--- config.mk ---
export PLATFORM = asap7
export DESIGN_NAME = pwm_stage
export DESIGN_NICKNAME = d
export VERILOG_FILES = /design/src/rtl/pwm_stage.sv
export SDC_FILE = /design/constraint.sdc
export NUM_CORES = 1
export LEC_CHECK = 0
export BUFFER_PORTS_ARGS = -buffer_cell BUFx2_ASAP7_75t_R
export CAP_MARGIN = 20
export CORE_ASPECT_RATIO = 0.7
export CORE_MARGIN = 1.5
export CORE_UTILIZATION = 57
export CORNER = TC
export CTS_CLUSTER_SIZE = 24
export DETAILED_ROUTE_END_ITERATION = 16
export HOLD_SLACK_MARGIN = 8.0
export PLACE_DENSITY = 0.81
export RECOVER_POWER = 100
export SYNTH_ARGS = -nofsm -noshare
export SYNTH_HDL_FRONTEND = slang
export SYNTH_SLANG_ARGS = --single-unit
--- constraint.sdc ---
# times in ps, capacitances in fF
create_clock -name clk -period 430 [get_ports clk]
set_clock_uncertainty 15 [all_clocks]
set_input_delay 64.5 -clock clk [delete_from_list [all_inputs] [get_ports clk]]
set_output_delay 64.5 -clock clk [all_outputs]
set_load 1 [all_outputs]
--- src/rtl/pwm_stage.sv ---
// PWM compare stage: detects wraps of an upstream 8-bit counter, double-buffers the
// duty value so it only changes on a period boundary, and flags illegal count steps.
module pwm_stage #(
  parameter bit INC_DEC = 1'b1,
  parameter bit POL     = 1'b0
) (
  input  logic        clk,
  input  logic        rst_n,
  input  logic [7:0]  cnt,
  input  logic [7:0]  cmp_data,
  input  logic        cmp_valid,
  output logic        cmp_ready,
  output logic        pwm,
  output logic        period_pulse,
  output logic [15:0] period_cnt,
  output logic        step_err
);

  localparam int unsigned CW = 8;
  localparam int unsigned PW = 16;

  localparam logic [CW-1:0] WRAP_FROM = INC_DEC ? CW'(8'hFF) : CW'(8'h00);
  localparam logic [CW-1:0] WRAP_TO   = INC_DEC ? CW'(8'h00) : CW'(8'hFF);
  localparam logic [PW-1:0] PCNT_MAX  = '1;

  // registered state
  logic [CW-1:0] prev_cnt;
  logic          prev_vld;
  logic [CW-1:0] pend_val;
  logic          pend_flag;
  logic [CW-1:0] active_cmp;

  // next-state values
  logic [CW-1:0] pend_val_nxt;
  logic          pend_flag_nxt;
  logic [CW-1:0] active_cmp_nxt;
  logic          pwm_nxt;
  logic          period_pulse_nxt;
  logic [PW-1:0] period_cnt_nxt;
  logic          step_err_nxt;

  // combinational helpers
  logic          wrap_c;
  logic          xfer_c;
  logic          apply_c;
  logic [CW-1:0] step_exp_c;
  logic [CW-1:0] eff_cmp_c;

  assign cmp_ready = !pend_flag;

  // Wrap / step decode and compare selection; a pending value applied on the wrap
  // cycle already drives the compare for that same cycle.
  always_comb begin
    wrap_c     = prev_vld && (prev_cnt == WRAP_FROM) && (cnt == WRAP_TO);
    step_exp_c = INC_DEC ? (prev_cnt + CW'(1)) : (prev_cnt - CW'(1));
    xfer_c     = cmp_valid && !pend_flag;
    apply_c    = wrap_c && pend_flag;
    eff_cmp_c  = apply_c ? pend_val : active_cmp;
  end

  // Next-state logic; xfer_c and apply_c are exclusive since xfer needs an empty buffer.
  always_comb begin
    pend_val_nxt     = pend_val;
    pend_flag_nxt    = pend_flag;
    active_cmp_nxt   = active_cmp;
    pwm_nxt          = (cnt < eff_cmp_c) ^ POL;
    period_pulse_nxt = wrap_c;
    period_cnt_nxt   = period_cnt;
    step_err_nxt     = step_err;

    if (apply_c) begin
      active_cmp_nxt = pend_val;
      pend_flag_nxt  = 1'b0;
    end

    if (xfer_c) begin
      pend_val_nxt  = cmp_data;
      pend_flag_nxt = 1'b1;
    end

    if (wrap_c && (period_cnt != PCNT_MAX)) begin
      period_cnt_nxt = period_cnt + PW'(1);
    end

    if (prev_vld && !wrap_c && (cnt != step_exp_c)) begin
      step_err_nxt = 1'b1;
    end
  end

  always_ff @(posedge clk or negedge rst_n) begin
    if (!rst_n) begin
      prev_cnt     <= '0;
      prev_vld     <= 1'b0;
      pend_val     <= '0;
      pend_flag    <= 1'b0;
      active_cmp   <= '0;
      pwm          <= POL;
      period_pulse <= 1'b0;
      period_cnt   <= '0;
      step_err     <= 1'b0;
    end else begin
      prev_cnt     <= cnt;
      prev_vld     <= 1'b1;
      pend_val     <= pend_val_nxt;
      pend_flag    <= pend_flag_nxt;
      active_cmp   <= active_cmp_nxt;
      pwm          <= pwm_nxt;
      period_pulse <= period_pulse_nxt;
      period_cnt   <= period_cnt_nxt;
      step_err     <= step_err_nxt;
    end
  end

endmodule

; Word level (Yosys, flattened, before mapping)
; Index checks and enable logic that the tools add are counted.
[totals]
elab_cells = 29
output_inout_bits = 20
input_bits = 19
ff_bits = 45
[op_classes]
add_sub_neg = 2
order_cmp = 1
n_reduce_logical = 11
eq_ne = 3
mux = 3
[op_table]
columns = cell, count
row1 = "adder 16 x 1 -> 16 bit, second input constant", 1
row2 = "!= test 16 bit, second input constant", 1
row3 = "adder 8 x 1 -> 8 bit, second input constant", 1
row4 = "== test 8 bit, second input constant", 1
row5 = zero test 8 bit, 1
row6 = < comparator 8 bit, 1
row7 = two-way mux 8 bit, 1
row8 = != test 8 bit, 1
row9 = logical AND 1 bit, 7
row10 = zero test 1 bit, 2
row11 = two-way mux 1 bit, 2
row12 = nonzero test 2 bit, 1

; Longest topological paths before layout
; Gate-level depths: netlist of run 1.
[depth]
depth_word = 6
ltp_mapped = 9
ltp_nobuf = 7

; Least setup slack after synthesis of run 1
; Ideal clock, no wire load.
[synth_timing]
path_type = register to register
from = register prev_cnt[0]
to = register period_cnt[5]
setup_time_ps = 18.8
stages_incl_launch_ff = 9
path_slack_ps = 78.2
arrival_ps = 318.0
cell_sequence = DFFASRHQNx1 -> OR5x1 -> NOR3x1 -> OA211x2 -> BUFx3 -> NAND2x1 -> OR4x1 -> OAI21x1 -> AND2x2
[synth_via]
elab_chain_cells = 4
[synth_lines]
columns = element, line
row1 = "start, declared", 27  ; logic [CW-1:0] prev_cnt;
row2 = "start signal, assigned", 102  ; prev_cnt <= cnt;
row3 = == test 8 bit, 54  ; wrap_c = prev_vld && (prev_cnt == WRAP_FROM) && (cnt == WRAP_TO);
row4 = logical AND 1 bit (2 in series), 54
row5 = logical AND 1 bit, 81  ; if (wrap_c && (period_cnt != PCNT_MAX)) begin
row6 = "end signal, assigned", 109  ; period_cnt <= period_cnt_nxt;
row7 = "end, declared", 15  ; output logic [15:0] period_cnt,
; No other way between the ends.
; A chain may end at the register's enable or synchronous reset.

; Worst setup path after layout of run 1
[layout_timing]
from = register prev_cnt[1]
to = register pwm
[layout_via]
elab_chain_cells = 6
[layout_lines]
columns = element, line
row1 = == test 8 bit, 54
row2 = logical AND 1 bit (2 in series), 54
row3 = logical AND 1 bit, 57  ; apply_c = wrap_c && pend_flag;
row4 = two-way mux 8 bit, -
row5 = < comparator 8 bit, 66  ; pwm_nxt = (cnt < eff_cmp_c) ^ POL;
row6 = via pwm_nxt, 37  ; logic pwm_nxt;
row7 = "end signal, assigned", 107  ; pwm <= pwm_nxt;
row8 = "end, declared", 13  ; output logic pwm,
; The timed path passes the listed nets, and every way through them passes these cells.

==> parameters.txt, run 1 <==
Parameter                              Value

Drt
  DR DRC count ... 0
  Wire length on M3 ... 264 um
  Average routed wire per standard cell ... 1.62 um
  Remaining antenna violation count ... 0
  DRC violation total after the first TritonRoute iteration ... 80
  Length of routed wiring on M2 ... 240 um
  Via density per instance ... between 6 and 7
  Length of routed M4 wiring ... ~71 um
  Number of iterations in the first detailed-routing pass ... 4
  Routed Wire Length ... 595 um
  Uppermost metal layer occupied by signal nets ... M5
  Routed vias ... 2339

Yosys
  Yosys reg bits ... 45
  Share of the synthesized area in the top cell type ... just over 50%
  Syn avg cell area ... 0.156 um2
  Sequential cell area fraction in the yosys report ... 50.3%
  Post-synthesis cell area ... 33.9 um2
  Synth area leader ... DFFASRHQNx1_ASAP7_75t_R
  Count of synthesis-stage warnings from yosys ... 1
  Cells after synthesis ... 218
  Biggest area contributors in the synthesized netlist ... DFFASRHQNx1_ASAP7_75t_R, OA21x2_ASAP7_75t_R, XNOR2x2_ASAP7_75t_R
  Netlist cell types ... 38

Place
  Final GP Congestion ... 0.530
  Input/output buffers ... 38
  Post-DP HPWL ... 463 um
  Dpl ws ... 58.4 ps

Hold path
  Critical hold path startpoint ... cnt[0]
  Min-Delay Path Class ... in -> reg
  Hold-critical path depth ... 2

Critical path
  CP startpoint kind ... flop
  Start of the worst register-to-register path ... prev_cnt[1]
  Cells traversed along the worst timing path ... OR5x1 -> OR3x1 -> OA21x2 -> AO21x1 -> XNOR2x1 -> OR5x1 -> OA21x2
  Worst path arrival time ... around 410 ps
  Capturing element of the worst setup path ... pwm
  Family of cells with the greatest summed delay on the critical path ... simple AND/OR/NAND/NOR gates
  Number of buffer and inverter instances along the worst setup path ... 0
  Crit end category ... flop
  R2R setup slack ... 54 ps
  Library cell contributing the largest single delay on the critical path ... DFFASRHQNx1_ASAP7_75t_R
  Top fanout value on the critical path ... 8
  Count of cell instances traversed by the critical path ... 7
  Cell depth of the worst flop-to-flop path ... 7
  Critical Path Start ... prev_cnt[1]
  Longest individual stage delay on the worst path ... between 80 and 90 ps
  R2r endpoint ... pwm
  Endpoint required time on the critical path ... 468 ps
  Crit Path Class ... reg -> reg

GRT
  Vias in the first global route ... 2046
  Wire length of the first global-routing pass ... 969 um
  Largest net degree at the start of global routing ... 46
  Overflow left after global routing ... 0
  All-layer global routing usage ... about 6.4%

Final layout
  Final #Nets ... 340
  Share of cells above drive strength 1 ... 37.6%
  Most common library cell in the layout ignoring fill and taps ... BUFx2_ASAP7_75t_R
  Fillers ... 338
  Signed area change from the synthesized netlist to the final layout ... 23.0%
  Highest-count cells in the layout ignoring fill and taps ... BUFx2_ASAP7_75t_R, TIEHIx1_ASAP7_75t_R, DFFASRHQNx1_ASAP7_75t_R, INVx1_ASAP7_75t_R, OA21x2_ASAP7_75t_R
  Post-route core utilization ... 73.2%
  Antenna fix cells ... 0

Floorplan
  Floorplan die width ... 12.2 um
  Number of primary I/O pins ... 39
  Die Footprint ... 116 um2
  Initial Util ... 59.5%
  Overall die height ... between 9 and 10 um
  Std-Cell Rows ... 23
  Core area ... ~57 um2

Clocking
  Clock-pin slew on the worst setup and hold paths ... 37 ps
  Number of sinks driven by the clock tree ... 45
  Num CTS Buffers ... 5
  # H-tree levels ... 2
  Clock root buffer master ... BUFx2_ASAP7_75t_R
  Longest Clk Path Bufs ... 2
  TritonCTS clock tree ... built
  Clock insertion delay at the later pin of the skew report ... 55 ps
  Number of setup buffers added after CTS ... 0

STA
  Post-route clock period utilization ... 87.4%
  RSZ-0062 raised after global routing ... false
  Final worst setup slack ... between 50 and 60 ps
  Total count of max-transition violations in the final report ... 0
  Final setup TNS ... 0 ps
  Max-slew headroom at the worst pin ... 38.6%
  Highest Clock Rate ... 2660 MHz
  Minimum period implied by the final worst setup slack ... 376 ps
  Worst slew pin tran ... 197 ps
  Min Hold Slack ... 14.0 ps
  Final Hold Vio Count ... 0
  Number of setup violations in the final report ... 0

Pwr
  Pwr per Cell Area ... 4690 nW/um2
  Static Leakage ... 32.9 nW
  Total power of the final layout ... 0.196 mW
  IR drop worst, VDD ... 2.40 mV

Run
  Max capacitance violation total ... 0

Run status
  Result of the run ... completed
synthesized netlist by cell type:
library cell and instances:
AND2x2_ASAP7_75t_R 9, AND3x1_ASAP7_75t_R 5, AND3x2_ASAP7_75t_R 1, AND3x4_ASAP7_75t_R 1, AND4x1_ASAP7_75t_R 2, AND5x1_ASAP7_75t_R 1, AO21x1_ASAP7_75t_R 7, AO21x2_ASAP7_75t_R 2
AO221x1_ASAP7_75t_R 1, AO22x1_ASAP7_75t_R 1, AO32x1_ASAP7_75t_R 1, AOI211x1_ASAP7_75t_R 2, AOI21x1_ASAP7_75t_R 1, BUFx2_ASAP7_75t_R 1, BUFx3_ASAP7_75t_R 2, BUFx6f_ASAP7_75t_R 1
DFFASRHQNx1_ASAP7_75t_R 45, INVx1_ASAP7_75t_R 30, NAND2x1_ASAP7_75t_R 16, NOR2x1_ASAP7_75t_R 10, NOR2x2_ASAP7_75t_R 2, NOR3x1_ASAP7_75t_R 1, OA211x2_ASAP7_75t_R 2, OA21x2_ASAP7_75t_R 23
OA221x2_ASAP7_75t_R 1, OA33x2_ASAP7_75t_R 1, OAI21x1_ASAP7_75t_R 7, OAI22x1_ASAP7_75t_R 1, OR2x2_ASAP7_75t_R 3, OR3x1_ASAP7_75t_R 9, OR3x2_ASAP7_75t_R 1, OR4x1_ASAP7_75t_R 7
OR4x2_ASAP7_75t_R 1, OR5x1_ASAP7_75t_R 3, TIEHIx1_ASAP7_75t_R 1, XNOR2x1_ASAP7_75t_R 2, XNOR2x2_ASAP7_75t_R 11, XOR2x2_ASAP7_75t_R 3
state kept, by name, indices dropped and copies added (netlist names):
signal	count
active_cmp	8
pwm	1
prev_vld	1
step_err	1
period_cnt	16
pend_val	8
pend_flag	1
period_pulse	1
prev_cnt	8
metrics by stage:
step                area, um2  cells
finish                   41.7    368
global route             41.7    368
CTS                      41.3    362
detailed placement       39.6    343
global placement         39.6    343
floorplan                35.9    263
layer usage:
metal	GRT usage (%)	vias to the layer above
M7	0	-
M6	0	0
M5	1.79	0
M4	2.75	25
M3	11.4	154
M2	15.7	1271
M1	-	889
logic make-up (layout without fill, tap and decap cells):
group / count (synthesis) / after routing / synth area share (%)
buffers and inverters: 34 / 93 / 5.03
DFF: 45 / 45 / 50.3
other: 1 / 46 / 0.129
xor gates and xnor gates: 16 / 16 / 7.65
AOI/OAI and AO/OA: 50 / 50 / 16.5
and+or+nand+nor: 72 / 72 / 20.4
how the worst min path moves through the flow:
stage          slack [ps]       endpoint
5_1_grt                11    prev_cnt[0]
2_1_floorplan          28  active_cmp[0]
3_3_place_gp           40       step_err
4_1_cts                 8      pend_flag
3_5_place_dp           41       step_err
6_report               14    prev_cnt[0]
layout make-up:
cell class	instances	area (um2)	area share, %
clock buffer	8	0.919	2.20
multi-input combinational	138	15.1	36.1
tie	46	2.01	4.82
inverter	30	1.31	3.15
timing repair buffer	55	4.01	9.61
tap	46	1.34	3.22
sequential	45	17.1	40.9
worst register-to-register path, stage by stage (launching register included):
cell	delay, ps
DFFASRHQNx1_ASAP7_75t_R	80
OR5x1_ASAP7_75t_R	65
OR3x1_ASAP7_75t_R	53
OA21x2_ASAP7_75t_R	32
AO21x1_ASAP7_75t_R	34
XNOR2x1_ASAP7_75t_R	26
OR5x1_ASAP7_75t_R	46
OA21x2_ASAP7_75t_R	24
power by group:
| part | leakage [nW] | internal, mW | switching (mW) |
|---|---|---|---|
| sequential | 8.63 | 0.0983 | 0.00164 |
| combinational | 23.2 | 0.00953 | 0.0119 |
| clock | 1.13 | 0.0371 | 0.0370 |
| total | 32.9 | 0.145 | 0.0506 |
what timing repair did:
item	4_1_cts	5_1_grt
hold endpoints to repair	11	6
setup endpoints to repair	0	0
hold buffers	11	6
resized for setup	0	0
No activity file was read; power rests on OpenSTA's default activity.
==> run 2, diff against run 1 <==
--- a/config.mk
+++ b/config.mk
@@ -15,7 +15,8 @@
 export DETAILED_ROUTE_END_ITERATION = 16
 export HOLD_SLACK_MARGIN = 8.0
 export PLACE_DENSITY = 0.81
-export RECOVER_POWER = 100
+export RECOVER_POWER = 25
+export SKIP_LAST_GASP = 1
 export SYNTH_ARGS = -nofsm -noshare
 export SYNTH_HDL_FRONTEND = slang
 export SYNTH_SLANG_ARGS = --single-unit
==> run 2 against run 1 <==
  * Clock power about the same
  * Sequential cell count stayed put
  * Register-to-register slack is essentially flat
  * Core utilization is 0.077 points higher
  * Cell area grew 0.10%
  * Routed wire length increased by 0.17%
  * Setup slack gained 0.40 ps
  * Non-clock buffer count is the same
  * Sequential share of layout area about the same
  * First-iteration DRC count unchanged
  * Largest cell class unchanged
  * Critical path depth unchanged
  * Critical path type unchanged
  * Count of clock-buffer cells in the layout is the same
==> parameters.txt, run 2 (same netlist as run 1, synthesis figures left out) <==
Parameter                              Value

Run status
  Result of the run ... completed

Drt
  Number of iterations in the first detailed-routing pass ... 4
  DRC violation total after the first TritonRoute iteration ... 80
  Via density per instance ... roughly 6.4
  Remaining antenna violation count ... 0
  Average routed wire per standard cell ... around 1.6 um
  DR DRC count ... 0
  Routed Wire Length ... ~600 um
  Routed vias ... 2349

Floorplan
  Floorplan die width ... approximately 12 um
  Initial Util ... about three fifths
  Number of primary I/O pins ... 39
  Std-Cell Rows ... 23
  Core area ... 57.0 um2
  Overall die height ... roughly 9.5 um
  Die Footprint ... about 120 um2

Final layout
  Most common library cell in the layout ignoring fill and taps ... BUFx2_ASAP7_75t_R
  Fillers ... 336
  Antenna fix cells ... 0
  Cell area after layout ... 41.8 um2
  Final #Nets ... 340
  Flip-flop and latch area ... 17.1 um2
  Max FFs per register ... 16
  Count of non-filler cells in the finished layout ... ~370
  Area of the multi-input gates ... 15.1 um2
  Register name with the most flops ... period_cnt
  Share of cells above drive strength 1 ... 38.5%
  Highest-count cells in the layout ignoring fill and taps ... BUFx2_ASAP7_75t_R, TIEHIx1_ASAP7_75t_R, DFFASRHQNx1_ASAP7_75t_R, INVx1_ASAP7_75t_R, OA21x2_ASAP7_75t_R
  Signed area change from the synthesized netlist to the final layout ... 23.1%

Clocking
  Longest Clk Path Bufs ... 2
  Number of sinks driven by the clock tree ... 45
  Clock root buffer master ... BUFx2_ASAP7_75t_R
  TritonCTS clock tree ... built
  Cts repair resizes ... 0
  Clock-pin slew on the worst setup and hold paths ... 37 ps
  Num CTS Buffers ... 5
  Clock insertion delay at the later pin of the skew report ... 55 ps
  # H-tree levels ... 2

Run
  Max capacitance violation total ... 0

STA
  Final worst setup slack ... 54.5 ps
  RSZ-0062 raised after global routing ... false
  Number of setup violations in the final report ... 0
  Final Hold Vio Count ... 0
  Min Hold Slack ... between 10 and 15 ps
  Final setup TNS ... 0 ps
  Post-route clock period utilization ... between 80 and 90%
  Worst slew pin tran ... 197 ps
  Total count of max-transition violations in the final report ... 0
  Minimum period implied by the final worst setup slack ... 375 ps
  Max-slew headroom at the worst pin ... 38.5%
  Highest Clock Rate ... 2660 MHz

Hold path
  Hold-critical path depth ... 2
  Min-Delay Endpoint ... prev_cnt[0]
  Min-Delay Path Class ... in -> reg
  Critical hold path startpoint ... cnt[0]

Critical path
  Crit end category ... flop
  Endpoint required time on the critical path ... 455 ps
  CP startpoint kind ... flop
  Cell depth of the worst flop-to-flop path ... 7
  Start of the worst register-to-register path ... prev_cnt[0]
  R2R setup slack ... between 50 and 60 ps
  Worst path arrival time ... 401 ps
  Crit Path Class ... reg -> reg
  R2r endpoint ... period_cnt[5]
  Top fanout value on the critical path ... 8

Place
  Dpl ws ... 58.4 ps
  Post-DP HPWL ... 463 um
  Input/output buffers ... 38
  Final GP Congestion ... 0.530
  Instance area after placement ... 39.6 um2
  Instance count after placement with tap cells included ... 343

Pwr
  Static Leakage ... 33.1 nW
  Pwr per Cell Area ... 4680 nW/um2
  IR drop worst, VDD ... 2.39 mV

GRT
  Overflow left after global routing ... 0
  All-layer global routing usage ... under 10%
  Vias in the first global route ... just over 2000
  Largest net degree at the start of global routing ... 46
  Wire length of the first global-routing pass ... between 900 and 1000 um
run 2: how the worst max path moves through the flow:
| stage | from | to | slack [ps] | cells past startpoint |
|---|---|---|---|---|
| after floorplan | prev_cnt[0] | period_cnt[5] | 78 | 8 |
| after global placement | cnt[6] | period_cnt[5] | 64 | 8 |
| after detailed placement | cnt[6] | period_cnt[5] | 58 | 8 |
| after CTS | prev_cnt[0] | period_cnt[5] | 58 | 7 |
| after global routing | prev_cnt[0] | period_cnt[5] | 47 | 7 |
| final | prev_cnt[0] | period_cnt[5] | 55 | 7 |
run 2: metal layers:
layer / vias up / wire length, um / global-route usage, %
M7: - / 0 / 0
M6: 0 / 0 / 0
M5: 0 / 18 / 1.79
M4: 25 / 70 / 2.75
M3: 154 / 265 / 11.4
M2: 1280 / 241 / 15.7
M1: 890 / - / -
run 2: layout make-up:
class	count	area share [%]
sequential	45	40.9
multi-input combinational	138	36.2
timing repair buffer	55	9.60
tie	46	4.82
tap	46	3.21
inverter	30	3.14
clock buffer	8	2.20
run 2: power by group:
group          switching, mW  internal [mW]  total [mW]
registers            0.00164         0.0983       0.100
clock network         0.0370         0.0371      0.0741
logic                 0.0119        0.00953      0.0215
total                 0.0506          0.145       0.196
run 2: timing repair:
| action | 4_1_cts | 5_1_grt |
|---|---|---|
| endpoints found under the setup margin | 0 | 0 |
| endpoints found under the hold margin | 11 | 6 |
| setup buffers | 0 | 0 |
| hold buffers | 11 | 6 |
run 2: worst max-delay path, stage by stage (launching register included):
cell                     delay [ps]
DFFASRHQNx1_ASAP7_75t_R          81
OR5x1_ASAP7_75t_R                65
NOR3x1_ASAP7_75t_R               41
OA211x2_ASAP7_75t_R              50
NAND2x1_ASAP7_75t_R              23
OR4x1_ASAP7_75t_R                48
OAI21x1_ASAP7_75t_R              15
AND2x2_ASAP7_75t_R               22
run 2: stage by stage:
stage / total power [mW] / utilization, %
global route: 0.201 / 73.2
detailed placement: 0.122 / 69.5
floorplan: 0.115 / -
finish: 0.196 / 73.2
global placement: 0.122 / 69.5
CTS: 0.196 / 72.5
==> run 3, diff against run 2 <==
--- a/config.mk
+++ b/config.mk
@@ -16,6 +16,7 @@
 export HOLD_SLACK_MARGIN = 8.0
 export PLACE_DENSITY = 0.81
 export RECOVER_POWER = 25
+export REMOVE_ABC_BUFFERS = 1
 export SKIP_LAST_GASP = 1
 export SYNTH_ARGS = -nofsm -noshare
 export SYNTH_HDL_FRONTEND = slang
==> run 3 against run 2 <==
  * Non-clock buffer count unchanged
  * Final cell count unchanged
  * Global-route usage decreased by 0.22 points
  * Routed wire length decreased by 2.5%
  * Clock power decreased by 25%
  * Combinational power about the same
  * Die area unchanged
  * Core utilization decreased by 0.56 points
  * Sequential cell count unchanged
  * Cell area decreased by 0.77%
  * Largest power group unchanged
  * Highest routed layer unchanged
==> parameters.txt, run 3 (same netlist as run 1, synthesis figures left out) <==
Parameter                              Value

Run status
  Result of the run ... completed

Critical path
  Crit end category ... flop
  Capturing element of the worst setup path ... period_cnt[5]
  Worst path arrival time ... 400 ps
  Cell depth of the worst flop-to-flop path ... 7
  CP startpoint kind ... flop
  Endpoint required time on the critical path ... 455 ps
  Critical Path Start ... prev_cnt[0]
  R2R setup slack ... 56 ps
  R2r endpoint ... period_cnt[5]
  Start of the worst register-to-register path ... prev_cnt[0]
  Top fanout value on the critical path ... 8
  Crit Path Class ... reg -> reg

Drt
  Routed vias ... between 2000 and 2500
  DRC violation total after the first TritonRoute iteration ... 79
  Length of routed M4 wiring ... 70 um
  Average routed wire per standard cell ... 1.58 um
  Number of iterations in the first detailed-routing pass ... 3
  Length of routed wiring on M2 ... between 200 and 250 um
  Routed Wire Length ... 581 um
  DR DRC count ... 0
  Remaining antenna violation count ... 0
  Via density per instance ... 6.23
  Wire length on M3 ... 253 um

Clocking
  Longest Clk Path Bufs ... 2
  Clock root buffer master ... BUFx2_ASAP7_75t_R
  Cts repair resizes ... 0
  Number of sinks driven by the clock tree ... 45
  TritonCTS clock tree ... built
  # H-tree levels ... 2
  Num CTS Buffers ... 5
  Clock insertion delay at the later pin of the skew report ... 55 ps
  Clock-pin slew on the worst setup and hold paths ... 40 ps

STA
  Worst slew pin tran ... ~190 ps
  Max-slew headroom at the worst pin ... 40.7%
  Final Hold Vio Count ... 0
  RSZ-0062 raised after global routing ... false
  Total count of max-transition violations in the final report ... 0
  Highest Clock Rate ... around 2700 MHz
  Minimum period implied by the final worst setup slack ... 374 ps
  Final setup TNS ... 0 ps
  Post-route clock period utilization ... slightly below 90%
  Number of setup violations in the final report ... 0

Final layout
  Max FFs per register ... 16
  Register name with the most flops ... period_cnt
  Area of the multi-input gates ... 15.1 um2
  Signed area change from the synthesized netlist to the final layout ... 22.2%
  Antenna fix cells ... 0
  Flip-flop and latch area ... approximately 17 um2
  Cell area after layout ... 41.4 um2
  Most common library cell in the layout ignoring fill and taps ... BUFx2_ASAP7_75t_R
  Share of cells above drive strength 1 ... 38.5%
  Highest-count cells in the layout ignoring fill and taps ... BUFx2_ASAP7_75t_R, TIEHIx1_ASAP7_75t_R, DFFASRHQNx1_ASAP7_75t_R, INVx1_ASAP7_75t_R, OA21x2_ASAP7_75t_R
  Final #Nets ... 340
  Fillers ... roughly 310

Hold path
  Min-Delay Path Class ... in -> reg

Pwr
  Pwr per Cell Area ... ~4300 nW/um2
  Static Leakage ... 32.5 nW
  IR drop worst, VDD ... roughly 2.4 mV

GRT
  Vias in the first global route ... about 2000
  All-layer global routing usage ... 6.19%
  Wire length of the first global-routing pass ... 945 um
  Largest net degree at the start of global routing ... 46
  Overflow left after global routing ... 0

Place
  Post-DP HPWL ... 455 um
  Instance area after placement ... 39.6 um2
  Input/output buffers ... 38
  Final GP Congestion ... between 0.5 and 0.6

Floorplan
  Overall die height ... 9.45 um
  Core area ... 57.0 um2
  Die Footprint ... 116 um2
  Number of primary I/O pins ... 39
  Std-Cell Rows ... 23
  Initial Util ... about three fifths
  Floorplan die width ... 12.2 um

Run
  Max capacitance violation total ... 0
==> run 3: cell count changes in the layout (fill, tap and decap cells not counted), sizes merged <==
cell / change
INV: +1
BUF: -1
==> run 3: worst max-delay path, cell delays in order, from the launching register on <==
cell                     delay (ps)
DFFASRHQNx1_ASAP7_75t_R          81
OR5x1_ASAP7_75t_R                64
NOR3x1_ASAP7_75t_R               40
OA211x2_ASAP7_75t_R              50
NAND2x1_ASAP7_75t_R              23
OR4x1_ASAP7_75t_R                48
OAI21x1_ASAP7_75t_R              15
AND2x2_ASAP7_75t_R               22
==> run 3: worst min path at each step <==
stage,from,end,slack (ps),cells past startpoint
after CTS,cmp_valid,pend_flag,8,3
after detailed placement,step_err,step_err,41,1
after floorplan,rst_n,active_cmp[0],28,0
final,cnt[0],prev_cnt[0],12,2
after global placement,step_err,step_err,40,1
after global routing,cnt[0],prev_cnt[0],9,2
==> run 3: routing by layer <==
metal | track usage [%] | up-vias | part of all wire (%)
M7 | 0 | - | 0
M6 | 0 | 0 | 0
M5 | 1.64 | 0 | 2.8
M4 | 2.75 | 22 | 12
M3 | 10.4 | 133 | 44
M2 | 15.7 | 1245 | 41
M1 | - | 892 | -
==> run 3: power by group <==
group          switching, mW  leakage [nW]  internal [mW]
Combinational         0.0119          23.3        0.00953
Clock                 0.0381         0.580         0.0176
Sequential           0.00158          8.63         0.0983
Total                 0.0516          32.5          0.125
==> run 3: area by class of cell <==
class,instances,area share [%]
Sequential cell,45,41.2
Multi-Input combinational cell,138,36.5
Timing Repair Buffer,55,9.68
Tie cell,46,4.86
Tap cell,46,3.24
Inverter,30,3.17
Clock buffer,7,1.23
Clock inverter,1,0.211
==> run 3: timing repair <==
| action | CTS | global route |
|---|---|---|
| setup endpoints to repair | 0 | 0 |
| hold endpoints to repair | 11 | 6 |
| hold buffers | 11 | 6 |
| setup buffers | 0 | 0 |
==> run 3: per-stage QoR <==
stage                     total power [mW]  hold slack (ps)  utilization [%]  setup slack, ps  instances
after CTS                            0.176             8.39             71.9             57.7        362
after global routing                 0.182             9.22             72.7             46.3        368
final                                0.177             12.3             72.7             55.6        368
after floorplan                      0.114             28.3                -             83.5        259
after global placement               0.122             39.9             69.5             63.8        343
after detailed placement             0.122             40.5             69.5             58.2        343
